$ cat src/rtl/popcnt_accum.sv
// Burst accumulator for 6-bit popcount results with saturating total and valid/ready result handshake.
// Optional per-burst maximum tracking (max_out/max_idx) is enabled by defining POPACC_MAXTRACK_EN.
module popcnt_accum #(
  parameter int CNT_W = 6,
  parameter int ACC_W = 16,
  parameter int LEN_W = 8
) (
  input  logic             clk,
  input  logic             rst_n,
  input  logic             start,
  input  logic [LEN_W-1:0] len,
  input  logic             in_valid,
  output logic             in_ready,
  input  logic [CNT_W-1:0] pc_in,
  output logic             out_valid,
  input  logic             out_ready,
  output logic [ACC_W-1:0] acc_out,
  output logic             sat,
  output logic             busy
`ifdef POPACC_MAXTRACK_EN
  ,
  output logic [CNT_W-1:0] max_out,
  output logic [LEN_W-1:0] max_idx
`endif
);

  typedef enum logic [1:0] {
    IDLE = 2'd0,
    RUN  = 2'd1,
    DONE = 2'd2
  } state_t;

  state_t           state;
  state_t           state_nxt;
  logic [LEN_W-1:0] remaining;
  logic             accept;
  logic             last_beat;
  logic [ACC_W:0]   sum_wide;

  // One guard bit above the accumulator catches every overflow of a single add.
  function automatic logic [ACC_W:0] wide_add(input logic [ACC_W-1:0] a,
                                              input logic [CNT_W-1:0] b);
    return {1'b0, a} + (ACC_W+1)'(b);
  endfunction

  function automatic logic [ACC_W-1:0] sat_clip(input logic [ACC_W:0] s);
    return s[ACC_W] ? {ACC_W{1'b1}} : s[ACC_W-1:0];
  endfunction

  assign in_ready  = (state == RUN);
  assign out_valid = (state == DONE);
  assign busy      = (state != IDLE);
  assign accept    = in_ready & in_valid;
  assign last_beat = (remaining == LEN_W'(1));
  assign sum_wide  = wide_add(acc_out, pc_in);

  always_comb begin
    state_nxt = state;
    case (state)
      IDLE: if (start) state_nxt = (len == '0) ? DONE : RUN;
      RUN:  if (accept && last_beat) state_nxt = DONE;
      DONE: if (out_ready) state_nxt = IDLE;
      default: state_nxt = IDLE;
    endcase
  end

  always_ff @(posedge clk or negedge rst_n) begin
    if (!rst_n) begin
      state     <= IDLE;
      remaining <= '0;
      acc_out   <= '0;
      sat       <= 1'b0;
    end else begin
      state <= state_nxt;
      if (state == IDLE && start) begin
        remaining <= len;
        acc_out   <= '0;
        sat       <= 1'b0;
      end else if (accept) begin
        remaining <= remaining - 1'b1;
        acc_out   <= sat_clip(sum_wide);
        if (sum_wide[ACC_W]) sat <= 1'b1;
      end
    end
  end

`ifdef POPACC_MAXTRACK_EN
  logic [LEN_W-1:0] beat_idx;

  // Strict greater-than keeps the index of the first occurrence of the maximum.
  always_ff @(posedge clk or negedge rst_n) begin
    if (!rst_n) begin
      beat_idx <= '0;
      max_out  <= '0;
      max_idx  <= '0;
    end else if (state == IDLE && start) begin
      beat_idx <= '0;
      max_out  <= '0;
      max_idx  <= '0;
    end else if (accept) begin
      beat_idx <= beat_idx + 1'b1;
      if (pc_in > max_out) begin
        max_out <= pc_in;
        max_idx <= beat_idx;
      end
    end
  end
`endif

endmodule

$ cat config.mk
export PLATFORM = ihp-sg13g2
export DESIGN_NAME = popcnt_accum
export DESIGN_NICKNAME = d
export VERILOG_FILES = /design/src/rtl/popcnt_accum.sv
export SDC_FILE = /design/constraint.sdc
export NUM_CORES = 1
export LEC_CHECK = 0
export BUFFER_PORTS_ARGS = -buffer_cell sg13g2_buf_2
export CAP_MARGIN = 20
export CELL_PAD_IN_SITES_DETAIL_PLACEMENT = 1
export CELL_PAD_IN_SITES_GLOBAL_PLACEMENT = 1
export CORE_MARGIN = 35
export CORE_UTILIZATION = 39
export DETAILED_ROUTE_END_ITERATION = 10
export PLACE_DENSITY_LB_ADDON = 0.1
export SYNTH_ARGS = -nofsm -noshare
export SYNTH_HDL_FRONTEND = slang
export SYNTH_SLANG_ARGS = --single-unit
export TNS_END_PERCENT = 5
$ cat constraint.sdc
create_clock -name clk -period 1.2 [get_ports clk]
set_clock_uncertainty 0.1 [all_clocks]
set_input_delay 0.12 -clock clk [delete_from_list [all_inputs] [get_ports clk]]
set_output_delay 0.12 -clock clk [all_outputs]
set_load 0.02 [all_outputs]
# Word-level counts from Yosys, hierarchy flattened
# Cells that the tools add are included.
[totals] register_bits=27 elab_cells=35 in_bits=19 output_inout_bits=20
[op_classes] n_eq_ne=6 reduce_logical=9 addsub=2 n_mux=13 bitwise_logic=1
[ops] op="$mux W16" n=3
[ops] op="$add A16 B6 Y17" n=1
[ops] op="$mux W8" n=2
[ops] op="$eq A8 B1 Y1 const B" n=1
[ops] op="$logic_not A8 Y1" n=1
[ops] op="$mux W2" n=4
[ops] op="$sub A8 B1 Y8 const B" n=1
[ops] op="$pmux W2 S3" n=1
[ops] op="$reduce_bool A2 Y1" n=3
[ops] op="$ne A2 B1 Y1 const B" n=2
[ops] op="$mux W1" n=3
[ops] op="$reduce_and A3 Y1" n=1
[ops] op="$eq A2 B1 Y1 const B" n=1
[ops] op="$eq A2 B2 Y1 const B" n=1
[ops] op="$logic_and A1 B1 Y1" n=2
[ops] op="$logic_not A2 Y1" n=1
[ops] op="$ne A2 B2 Y1 const B" n=1
[ops] op="$reduce_and A2 Y1" n=1
[ops] op="$and A1 B1 Y1" n=1

# Longest topological paths before layout
# Gate-level depths: netlist of the first run.
[logic_depth] ltp_word=5 mapped_depth=8 depth_no_buf=6

# Worst setup path before layout of the first run
# OpenSTA, ideal clock, no wires.
[synth_timing] path_kind="reg-to-reg" startpoint="register acc_out[7]" endpoint="register acc_out[6]" synth_period_minus_slack_ns=1.324 slack_ns=-0.124 required_ns=0.973 n_path_buf=1 t_arrival_ns=1.097 stages_incl_launch_ff=8 setup_ns=0.127 path_cell_list="dfrbpq_1 nand4_1 nor2_2 nand3_1 nor3_2 nand3_1 buf_4 a22oi_1"
[synth_via] elab_chain_len=4
[synth_lines] element="start, declared" line="17" text="output logic [ACC_W-1:0] acc_out,"
[synth_lines] element="start signal, assigned" line="81" text="acc_out <= sat_clip(sum_wide);"
[synth_lines] element="$add A16 B6 Y17" line="43" text="return {1'b0, a} + (ACC_W+1)'(b);"
[synth_lines] element="$mux W16" line="47" text="return s[ACC_W] ? {ACC_W{1'b1}} : s[ACC_W-1:0];"
[synth_lines] element="$mux W16" line="79" text="end else if (accept) begin"
[synth_lines] element="$mux W16" line="75" text="if (state == IDLE && start) begin"
# Every way passes these cells. The select of a mux whose other input is x is not followed.
# A chain may end at the register's enable or synchronous reset.

# Worst setup path in the final report of the first run
[layout_timing] startpoint="register acc_out[1]" endpoint="register acc_out[14]"
# Same word-level chain as after synthesis.

==> impl_results.md, run 1 <==
* Max-cap violations at 0
* Hold crit path type: primary input to register
* Syn_nets at 232
* Vias/cell at 5.673
* Most frequent cells in the layout: 53 x buf_1, 46 x buf_2, 24 x o21ai_1
* Filler cells at 555
* Max-slew headroom at 0.8966
* Overall routed net length at 8240 um
* Placer congestion estimate at 0.4956
* Core area at 0.007385 mm2
* Register area share after synthesis at 0.4284
* Top-level I/O count at 39
* Initial antenna violation count at 0
* Worst Hold Slack at 16.73 ps
* Largest net degree at the start of global routing at 9
* Metal3 Track Usage GR at 0.07074
* VDD IR-drop max at 5359 uV
* Vias post-DR at 1,821
* GR Util Metal2 at 0.1034
* RSZ-0062 raised after global routing: true
* Commonest non-fill, non-tap cell in the layout: buf_1
* Root Driver: buf_4
* Logic gate share of total power at 0.405
* Int Pwr at 2382 uW
* HPWL Detailed at 6795 um
* Peak Freq at 760.3 MHz
* Area grow syn2layout at 34.43%
* Overflow after GRT at 0
* CTS tree: done
* First-pass GRT wire length at 12,750 um
* Clock tree buffer depth at 2
* Sequential power share at 0.486
* Area of the multi-input gates at 0.001651 mm2
* Tot GR Track Use at 0.04272
* Setup TNS at -1278 ps
* Failing checks: setup timing
* Final hold vios at 0
* Sw Pwr at 1144 uW
* Pins over their fanout limit at 0
* Drt wl/cell at 25.67 um
* DIE HEIGHT at 159.0 um
* Final period util at 1.096
* Synth cell types at 33
* # setup viols final at 18
* Via count of the first global-routing pass at 1,999
* H-Tree Depth at 2
* Worst-Margin Slew at 259.2 ps
* Ys Warns at 1
* DR pass1 iterations at 4
* Core Rows at 22
* Clk pwr share at 0.110
* DRC viols at 0
* Worst skew pair latency at 200 ps
* Setup CP Type: register to register
* # Taps at 0
* Clk sinks at 27
* Fin area at 0.004151 mm2
* Worst-path clk slew at 60 ps
* Critical Path AT at 1290 ps
* DIE AREA at 0.02528 mm2
* Initial Util at 0.4182
* Startpoint types: register
* DP Area at 0.003854 mm2
* Sw frac at 0.3244
* N_diodes at 0
* Status: complete, but fails checks
* Cells after DPL at 302
* DRT iter0 DRCs at 74
* Grt Metal4 use at 0
* Final net count at 339
* Slew Limit Fails at 0
* Area of the mapped netlist at 0.003088 mm2
* Antenna Violating Nets Remaining at 0
* Mapped Avg Cell Area at 14.50 um2
* Ratio of cells with drive above 1 in the final layout at 0.2461
* Setup ws final at -115.2 ps
* Finished Layout Cells at 321
* Die X at 159.0 um
* Fin crit period at 1315 ps
* Busiest grt layer: Metal2
* Total power at 3526 uW
* CP Max Fanout at 4
* Post-synthesis cell count at 213
* Yosys reg bits at 27
* Lkg Pwr at 0.1875 uW
* Register area at 0.001335 mm2
* Setup crit end kind: register
* CTS Buf Count at 5
* Required time worst endpoint at 1180 ps
* IO Port Bufs at 38
* Power Density at 849.4 mW/mm2
-- through the flow --
step | worst slack (ps) | util
after global routing | -219.0 | 0.5622
final | -115.2 | 0.5622
after floorplan | -99.14 | -
after detailed placement | -128.0 | 0.5219
after CTS | -139.6 | 0.5538
after global placement | -113.9 | 0.5219
-- power groups by stage --
stage | registers [uW] | clock network, uW | logic, uW
4_1_cts | 1710 | 394 | 1390
3_3_place_gp | 1710 | 0 | 1310
2_1_floorplan | 1790 | 0 | 672
5_1_grt | 1720 | 426 | 1590
6_report | 1710 | 387 | 1430
3_5_place_dp | 1710 | 0 | 1350
-- cell usage after synthesis --
cell type | count | area share
a22oi_1 | 7 | 0.025
buf_4 | 1 | 0.0047
or2_1 | 1 | 0.0029
or4_1 | 1 | 0.0047
nand2b_1 | 2 | 0.0059
nor2b_1 | 3 | 0.0088
a21oi_1 | 13 | 0.038
and2_1 | 6 | 0.018
nor2_1 | 17 | 0.040
a21o_1 | 3 | 0.012
o21ai_1 | 24 | 0.071
nand2_1 | 24 | 0.056
xnor2_1 | 5 | 0.024
inv_1 | 19 | 0.033
xor2_1 | 2 | 0.0094
nor3_2 | 2 | 0.011
or3_1 | 4 | 0.016
dfrbpq_1 | 27 | 0.43
buf_2 | 2 | 0.0059
nor4_1 | 6 | 0.021
and4_1 | 2 | 0.0094
buf_1 | 4 | 0.0094
a221oi_1 | 5 | 0.024
a21oi_2 | 1 | 0.0047
nand3b_1 | 5 | 0.021
nor2b_2 | 1 | 0.0041
nand3_1 | 12 | 0.035
mux2_2 | 1 | 0.0065
nor2_2 | 1 | 0.0035
nand4_1 | 3 | 0.011
nor3_1 | 5 | 0.015
nor4_2 | 2 | 0.014
and3_1 | 2 | 0.0082
-- repair_timing --
item | in CTS | in global routing
resized for setup | 7 | 10
pin swaps | 14 | 11
hold buffers | 5 | 0
setup buffers | 3 | 3
endpoints found under the setup margin | 22 | 25
hold endpoints to repair | 5 | 0
-- path summary, 6_finish.rpt --
kind	cells after the start	to	slack, ps	startpoint
max reg2reg	9	acc_out[14]	-120	acc_out[1]
min in group asynchronous	1	acc_out[10]	60	rst_n
max in group asynchronous	2	acc_out[2]	620	rst_n
min	3	state[1]	20	out_ready
max	9	acc_out[14]	-120	acc_out[1]
min reg2reg	2	sat	220	sat
-- state kept, by name, summed over array words and instances, names as in the netlist --
register	count
acc_out	16
remaining	8
state	2
sat	1
-- area by class of cell --
class,count,area share
inverter,19,0.02491
multi-input combinational,160,0.3977
clock inverter,1,0.001311
timing repair buffer,107,0.2334
sequential,27,0.3217
clock buffer,7,0.02098
-- kinds of logic after synthesis --
logic type,share of synthesized area
simple gates,0.3050
compound gates,0.1738
flops,0.4284
buf+inv,0.05347
xor+xnor,0.03291
mux,0.006464
-- layer usage --
layer	wire length [um]	up-vias
Metal1	-	989
Metal2	4630	819
Metal3	3556	13
Metal4	52	0
Metal5	0	-
-- critical path, cell delays in order, from the launching register on --
cell and delay, ps:
dfrbpq_2 210, buf_8 80, nor2_2 30, nor3_2 110, a21oi_2 70, buf_1 90, nor3_2 160, buf_1 130
and4_1 160, a221oi_1 40
No activity file was read; power rests on OpenSTA's default activity.
==> run 2, diff against run 1 <==
--- a/config.mk
+++ b/config.mk
@@ -10,7 +10,8 @@
 export CELL_PAD_IN_SITES_DETAIL_PLACEMENT = 1
 export CELL_PAD_IN_SITES_GLOBAL_PLACEMENT = 1
 export CORE_MARGIN = 35
-export CORE_UTILIZATION = 39
+export CORE_UTILIZATION = 40
+export CTS_BUF_LIST = sg13g2_buf_2
 export DETAILED_ROUTE_END_ITERATION = 10
 export PLACE_DENSITY_LB_ADDON = 0.1
 export SYNTH_ARGS = -nofsm -noshare
==> impl_results.md, run 2 (synthesis results as in run 1) <==
* Initial antenna violation count at 0 (unchanged)
* RSZ-0062 raised after global routing: true (unchanged)
* Via count of the first global-routing pass at 2,060 (was 1,999)
* Sw Pwr at 1114 uW (was 1144 uW)
* Filler cells at 545 (was 555)
* Hold crit path type: primary input to register (unchanged)
* Post-layout util at 0.5694 (was 0.5622)
* Vias/cell at 5.832 (was 5.673)
* Total power at 3410 uW (was 3526 uW)
* Clock tree buffer depth at 2 (unchanged)
* Worst path cell trace: a22oi_1 -> nand3_1 -> a21oi_2 -> buf_2 -> nor3_2 -> nand3_1 -> buf_4 -> a22oi_1 (was buf_8 -> nor2_2 -> nor3_2 -> a21oi_2 -> buf_1 -> nor3_2 -> buf_1 -> and4_1 -> a221oi_1)
* CP max stage delay at 220 ps (was 210 ps)
* Slew Limit Fails at 0 (unchanged)
* N_diodes at 0 (unchanged)
* Final period util at 1.092 (was 1.096)
* Register area at 0.001335 mm2 (unchanged)
* Area grow syn2layout at 33.96% (was 34.43%)
* Max reg flops at 16 (unchanged)
* Top-level I/O count at 39 (unchanged)
* Startpoint types: register (unchanged)
* Ratio of cells with drive above 1 in the final layout at 0.2523 (was 0.2461)
* R2R Path End: acc_out[6] (was acc_out[14])
* Most flops, register: acc_out (unchanged)
* Placer congestion estimate at 0.4980 (was 0.4956)
* Worst-path clk slew at 90 ps (was 60 ps)
* DIE AREA at 0.02492 mm2 (was 0.02528 mm2)
* Overall routed net length at 8071 um (was 8240 um)
* First-pass GRT wire length at 12,620 um (was 12,750 um)
* Largest regs: acc_out (16), remaining (8), state (2) (unchanged)
* Area of the multi-input gates at 0.001657 mm2 (was 0.001651 mm2)
* Wire length on Metal2 at 4429 um (was 4630 um)
* Commonest non-fill, non-tap cell in the layout: buf_2 (was buf_1)
* VDD IR-drop max at 10,410 uV (was 5359 uV)
* Core area at 0.007265 mm2 (was 0.007385 mm2)
* Required time worst endpoint at 1180 ps (about the same)
* CP max stage cell: dfrbpq_2 (unchanged)
* Power Density at 824.2 mW/mm2 (was 849.4 mW/mm2)
* H-Tree Depth at 2 (unchanged)
* Logic gate share of total power at 0.406 (was 0.405)
* Worst r2r src: acc_out[5] (was acc_out[1])
* IO Port Bufs at 38 (unchanged)
* Sw frac at 0.3268 (was 0.3244)
* WL Metal3 at 3621 um (was 3556 um)
* Clk sinks at 27 (unchanged)
* Clk pwr share at 0.090 (was 0.110)
* Reg-to-reg slack, setup at -110 ps (was -120 ps)
* Vias post-DR at 1,872 (was 1,821)
* Pins over their fanout limit at 0 (unchanged)
* Antenna Violating Nets Remaining at 0 (unchanged)
* Worst skew pair latency at 210 ps (was 200 ps)
* Lkg Pwr at 0.1824 uW (was 0.1875 uW)
* CP Max Fanout at 8 (was 4)
* Initial Util at 0.4251 (was 0.4182)
* CTS Buf Count at 5 (unchanged)
* Max-cap violations at 0 (unchanged)
* Worst slack at placement at -115.6 ps (was -128.0 ps)
* Critical Path AT at 1290 ps (about the same)
* DRT iter0 DRCs at 71 (was 74)
* Fin crit period at 1310 ps (was 1315 ps)
* Root Driver: buf_2 (was buf_4)
* CTS tree: done (unchanged)
* Hold_sp: len[1] (was out_ready)
* DRC viols at 0 (unchanged)
* Final net count at 339 (unchanged)
* # Taps at 0 (unchanged)
* # setup viols final at 20 (was 18)
* Peak Freq at 763.2 MHz (was 760.3 MHz)
* DIE HEIGHT at 157.9 um (was 159.0 um)
* FF-to-FF path depth at 8 (was 9)
* Hold Crit Endpoint: remaining[1] (was state[1])
* DR pass1 iterations at 4 (unchanged)
* Largest net degree at the start of global routing at 9 (unchanged)
* Sequential power share at 0.504 (was 0.486)
* Worst-Margin Slew at 249.7 ps (was 259.2 ps)
* Failing checks: setup timing (unchanged)
* Max-slew headroom at 0.9004 (was 0.8966)
* Die X at 157.9 um (was 159.0 um)
* Status: complete, but fails checks (unchanged)
* Overflow after GRT at 0 (unchanged)
* Setup CP Type: register to register (unchanged)
* Most frequent cells in the layout: 54 x buf_2, 49 x buf_1, 24 x o21ai_1 (was 53 x buf_1, 46 x buf_2, 24 x o21ai_1)
* Hold Crit Depth at 3 (unchanged)
* Tot GR Track Use at 0.04404 (was 0.04272)
* Setup crit end kind: register (unchanged)
* Final hold vios at 0 (unchanged)
* Metal4 Routed Length at 20 um (was 52 um)
* Setup ws final at -110.3 ps (was -115.2 ps)
* HPWL Detailed at 6610 um (was 6795 um)
* Core Rows at 22 (unchanged)
* Drt wl/cell at 25.14 um (was 25.67 um)
* Int Pwr at 2295 uW (was 2382 uW)
-- run 2: cell types whose count changed in the layout (fill, tap and decap cells not counted), sizes merged --
| cell | previous run | this run |
|---|---|---|
| buf | 109 | 107 |
| dlygate4sd3 | 5 | 7 |
-- run 2: repair_timing --
item	CTS	global route
hold buffers	7	0
hold endpoints to repair	7	0
setup buffers	2	2
pin swaps	9	6
gates resized for setup	9	10
endpoints found under the setup margin	22	26
-- run 2: routing by layer --
metal,vias to the layer above,global-route usage,part of all wire
Metal3,7,0.07638,0.45
Metal4,0,0,0.0025
Metal2,876,0.1023,0.55
Metal1,989,-,-
Metal5,-,0,0
-- run 2: power by group through the flow --
stage | Sequential (uW) | Combinational (uW) | Clock, uW
2_1_floorplan | 1790 | 672 | 0
3_3_place_gp | 1710 | 1270 | 0
3_5_place_dp | 1720 | 1290 | 0
4_1_cts | 1700 | 1340 | 321
5_1_grt | 1730 | 1550 | 353
6_report | 1720 | 1380 | 306
-- run 2: worst max-delay path, delay by kind of cell, from the launching register on --
| family | cells | cell delay (ps) |
|---|---|---|
| flops | 1 | 220 |
| buf+inv | 2 | 210 |
| simple gates | 3 | 370 |
| compound gates | 3 | 280 |
-- run 2: stage by stage --
step | hold WS [ps] | TNS [ps] | instance area (um2) | std cells
after floorplan | 101.1 | -1169 | 3097 | 213
after global placement | 178.8 | -868.4 | 3821 | 302
after detailed placement | 186.7 | -1058 | 3821 | 302
after CTS | 14.71 | -1539 | 4062 | 319
after global routing | 5.490 | -3269 | 4137 | 321
final | 24.94 | -1124 | 4137 | 321
-- run 2: cell type report --
cell class                 count  share of cell area
timing repair buffer         107              0.2351
multi-input combinational    160              0.4004
clock inverter                 1            0.001316
clock buffer                   7             0.01535
inverter                      19             0.02500
sequential                    27              0.3228
-- run 2: worst max-delay path by stage --
stage / start / endpoint / cells after the start
CTS: acc_out[1] / acc_out[6] / 9
finish: acc_out[5] / acc_out[6] / 8
global placement: acc_out[9] / acc_out[14] / 7
global route: acc_out[7] / acc_out[6] / 7
detailed placement: acc_out[8] / acc_out[6] / 7
floorplan: acc_out[6] / acc_out[6] / 7
==> run 3, diff against run 2 <==
--- a/config.mk
+++ b/config.mk
@@ -14,6 +14,8 @@
 export CTS_BUF_LIST = sg13g2_buf_2
 export DETAILED_ROUTE_END_ITERATION = 10
 export PLACE_DENSITY_LB_ADDON = 0.1
+export RECOVER_POWER = 100
+export SKIP_LAST_GASP = 1
 export SYNTH_ARGS = -nofsm -noshare
 export SYNTH_HDL_FRONTEND = slang
 export SYNTH_SLANG_ARGS = --single-unit
==> impl_results.md, run 3 (synthesis results as in run 1) <==
* Placer congestion estimate at 0.4980 (unchanged)
* DIE AREA at 0.02492 mm2 (unchanged)
* CTS tree: done (unchanged)
* WL Metal3 at 3578 um (was 3621 um)
* Hold Crit Endpoint: remaining[1] (unchanged)
* Metal4 Routed Length at 11 um (was 20 um)
* Clk pwr share at 0.093 (was 0.090)
* Int Pwr at 2244 uW (was 2295 uW)
* FF-to-FF path depth at 8 (unchanged)
* Vias/cell at 5.776 (was 5.832)
* Cells after DPL at 302 (unchanged)
* Core area at 0.007265 mm2 (unchanged)
* Antenna Violating Nets Remaining at 0 (unchanged)
* Setup CP Type: register to register (unchanged)
* Wire length on Metal2 at 4359 um (was 4429 um)
* Finished Layout Cells at 321 (unchanged)
* DP Area at 0.003821 mm2 (unchanged)
* DRT iter0 DRCs at 50 (was 71)
* Overall routed net length at 7949 um (was 8071 um)
* RSZ-0062 raised after global routing: true (unchanged)
* Drt wl/cell at 24.76 um (was 25.14 um)
* DIE HEIGHT at 157.9 um (unchanged)
* Setup ws final at -107.9 ps (was -110.3 ps)
* Tot GR Track Use at 0.04360 (was 0.04404)
* Max-slew headroom at 0.9011 (was 0.9004)
* Filler cells at 556 (was 545)
* Worst Hold Slack at 25.21 ps (was 24.94 ps)
* Hold_sp: len[1] (unchanged)
* First-pass GRT wire length at 12,490 um (was 12,620 um)
* H-Tree Depth at 2 (unchanged)
* DR pass1 iterations at 4 (unchanged)
* Hold crit path type: primary input to register (unchanged)
* Final net count at 339 (unchanged)
* Via count of the first global-routing pass at 2,057 (was 2,060)
* Sequential power share at 0.511 (was 0.504)
* Area grow syn2layout at 30.49% (was 33.96%)
* HPWL Detailed at 6610 um (unchanged)
* Largest regs: acc_out (16), remaining (8), state (2) (unchanged)
* Final period util at 1.090 (was 1.092)
* Die X at 157.9 um (unchanged)
* Lkg Pwr at 0.1865 uW (was 0.1824 uW)
* Worst-path clk slew at 90 ps (about the same)
* Sw Pwr at 1081 uW (was 1114 uW)
* Most flops, register: acc_out (unchanged)
* Total power at 3325 uW (was 3410 uW)
* Final hold vios at 0 (unchanged)
* Worst r2r src: acc_out[5] (unchanged)
* Clock tree buffer depth at 2 (unchanged)
* Top-level I/O count at 39 (unchanged)
* N_diodes at 0 (unchanged)
* Pins over their fanout limit at 0 (unchanged)
* Logic gate share of total power at 0.396 (was 0.406)
* Peak Freq at 764.6 MHz (was 763.2 MHz)
* Most frequent cells in the layout: 71 x buf_1, 33 x buf_2, 24 x nand2_1, 24 x o21ai_1 (was 54 x buf_2, 49 x buf_1, 24 x o21ai_1)
* DRC viols at 0 (unchanged)
* Area of the multi-input gates at 0.001604 mm2 (was 0.001657 mm2)
* # setup viols final at 22 (was 20)
* # Taps at 0 (unchanged)
* Slew Limit Fails at 0 (unchanged)
* Hold Crit Depth at 3 (unchanged)
* CP max stage delay at 220 ps (about the same)
* R2R Path End: acc_out[6] (unchanged)
* IO Port Bufs at 38 (unchanged)
* Worst skew pair latency at 210 ps (about the same)
* Commonest non-fill, non-tap cell in the layout: buf_1 (was buf_2)
* Max-cap violations at 0 (unchanged)
* Overflow after GRT at 0 (unchanged)
* Vias post-DR at 1,854 (was 1,872)
* VDD IR-drop max at 6244 uV (was 10,410 uV)
* Status: complete, but fails checks (unchanged)
* Ratio of cells with drive above 1 in the final layout at 0.1620 (was 0.2523)
* Fin crit period at 1308 ps (was 1310 ps)
* Critical Path AT at 1290 ps (about the same)
* Largest net degree at the start of global routing at 9 (unchanged)
* Root Driver: buf_2 (unchanged)
* Failing checks: setup timing (unchanged)
* Initial antenna violation count at 0 (unchanged)
* Worst slack at placement at -115.6 ps (unchanged)
* Fin area at 0.004030 mm2 (was 0.004137 mm2)
* Worst path cell trace: a22oi_1 -> nand3_1 -> a21oi_2 -> buf_2 -> nor3_2 -> nand3_1 -> buf_4 -> a22oi_1 (unchanged)
* Startpoint types: register (unchanged)
* CP Max Fanout at 8 (unchanged)
* CP max stage cell: dfrbpq_2 (unchanged)
* Power Density at 825.1 mW/mm2 (was 824.2 mW/mm2)
* Max reg flops at 16 (unchanged)
* CTS Buf Count at 5 (unchanged)
* Register area at 0.001335 mm2 (unchanged)
* Worst-Margin Slew at 248.0 ps (was 249.7 ps)
* Required time worst endpoint at 1180 ps (about the same)
* Setup crit end kind: register (unchanged)
* Sw frac at 0.3251 (was 0.3268)
* Initial Util at 0.4251 (unchanged)
* Clk sinks at 27 (unchanged)
* Core Rows at 22 (unchanged)
* Reg-to-reg slack, setup at -110 ps (about the same)
[run 3: cell count changes in the layout (fill, tap and decap cells not counted), moves of 3 or more]
cell    change
buf_1      +22
buf_2      -21
nor4_1      +3
nor4_2      -3
[run 3: cell type report]
class	instances	share of cell area
sequential	27	0.3314
multi-input combinational	160	0.3980
inverter	19	0.02566
timing repair buffer	107	0.2278
clock inverter	1	0.001351
clock buffer	7	0.01576
[run 3: metal layers]
| metal | global-route usage | up-vias | share of wire |
|---|---|---|---|
| Metal1 | - | 990 | - |
| Metal2 | 0.1016 | 862 | 0.55 |
| Metal3 | 0.07538 | 2 | 0.45 |
| Metal4 | 0 | 0 | 0.0014 |
| Metal5 | 0 | - | 0 |
[run 3: worst max path at each step]
stage,start,endpoint,slack (ps),cells past startpoint
after detailed placement,acc_out[8],acc_out[6],-120,7
after CTS,acc_out[1],acc_out[6],-140,9
after floorplan,acc_out[6],acc_out[6],-100,7
after global placement,acc_out[9],acc_out[14],-100,7
final,acc_out[5],acc_out[6],-110,8
after global routing,acc_out[7],acc_out[6],-200,7
[run 3: per-stage QoR]
step,utilization,setup TNS [ps]
after floorplan,-,-1169
after global placement,0.5260,-868.4
after detailed placement,0.5260,-1058
after CTS,0.5544,-1699
after global routing,0.5547,-3603
final,0.5547,-1104
[run 3: timing repair]
action / 4_1_cts / 5_1_grt
setup buffers: 2 / 2
resized for setup: 4 / 2
endpoints found under the setup margin: 22 / 25
hold buffers: 7 / 0
endpoints found under the hold margin: 7 / 0
gates cloned: 0 / 0
pin swaps: 4 / 9
[run 3: power groups by stage]
stage | Sequential, uW | Combinational, uW | Clock [uW]
after floorplan | 1790 | 672 | 0
after global placement | 1710 | 1270 | 0
after detailed placement | 1720 | 1290 | 0
after CTS | 1690 | 1330 | 321
after global routing | 1710 | 1470 | 354
final | 1700 | 1320 | 309
[run 3: worst max-delay path, delay by kind of cell (launching register included)]
| kind | cells | cell delay (ps) |
|---|---|---|
| AOI/OAI and AO/OA | 3 | 280 |
| and+or+nand+nor | 3 | 370 |
| buffers and inverters | 2 | 220 |
| DFF | 1 | 220 |
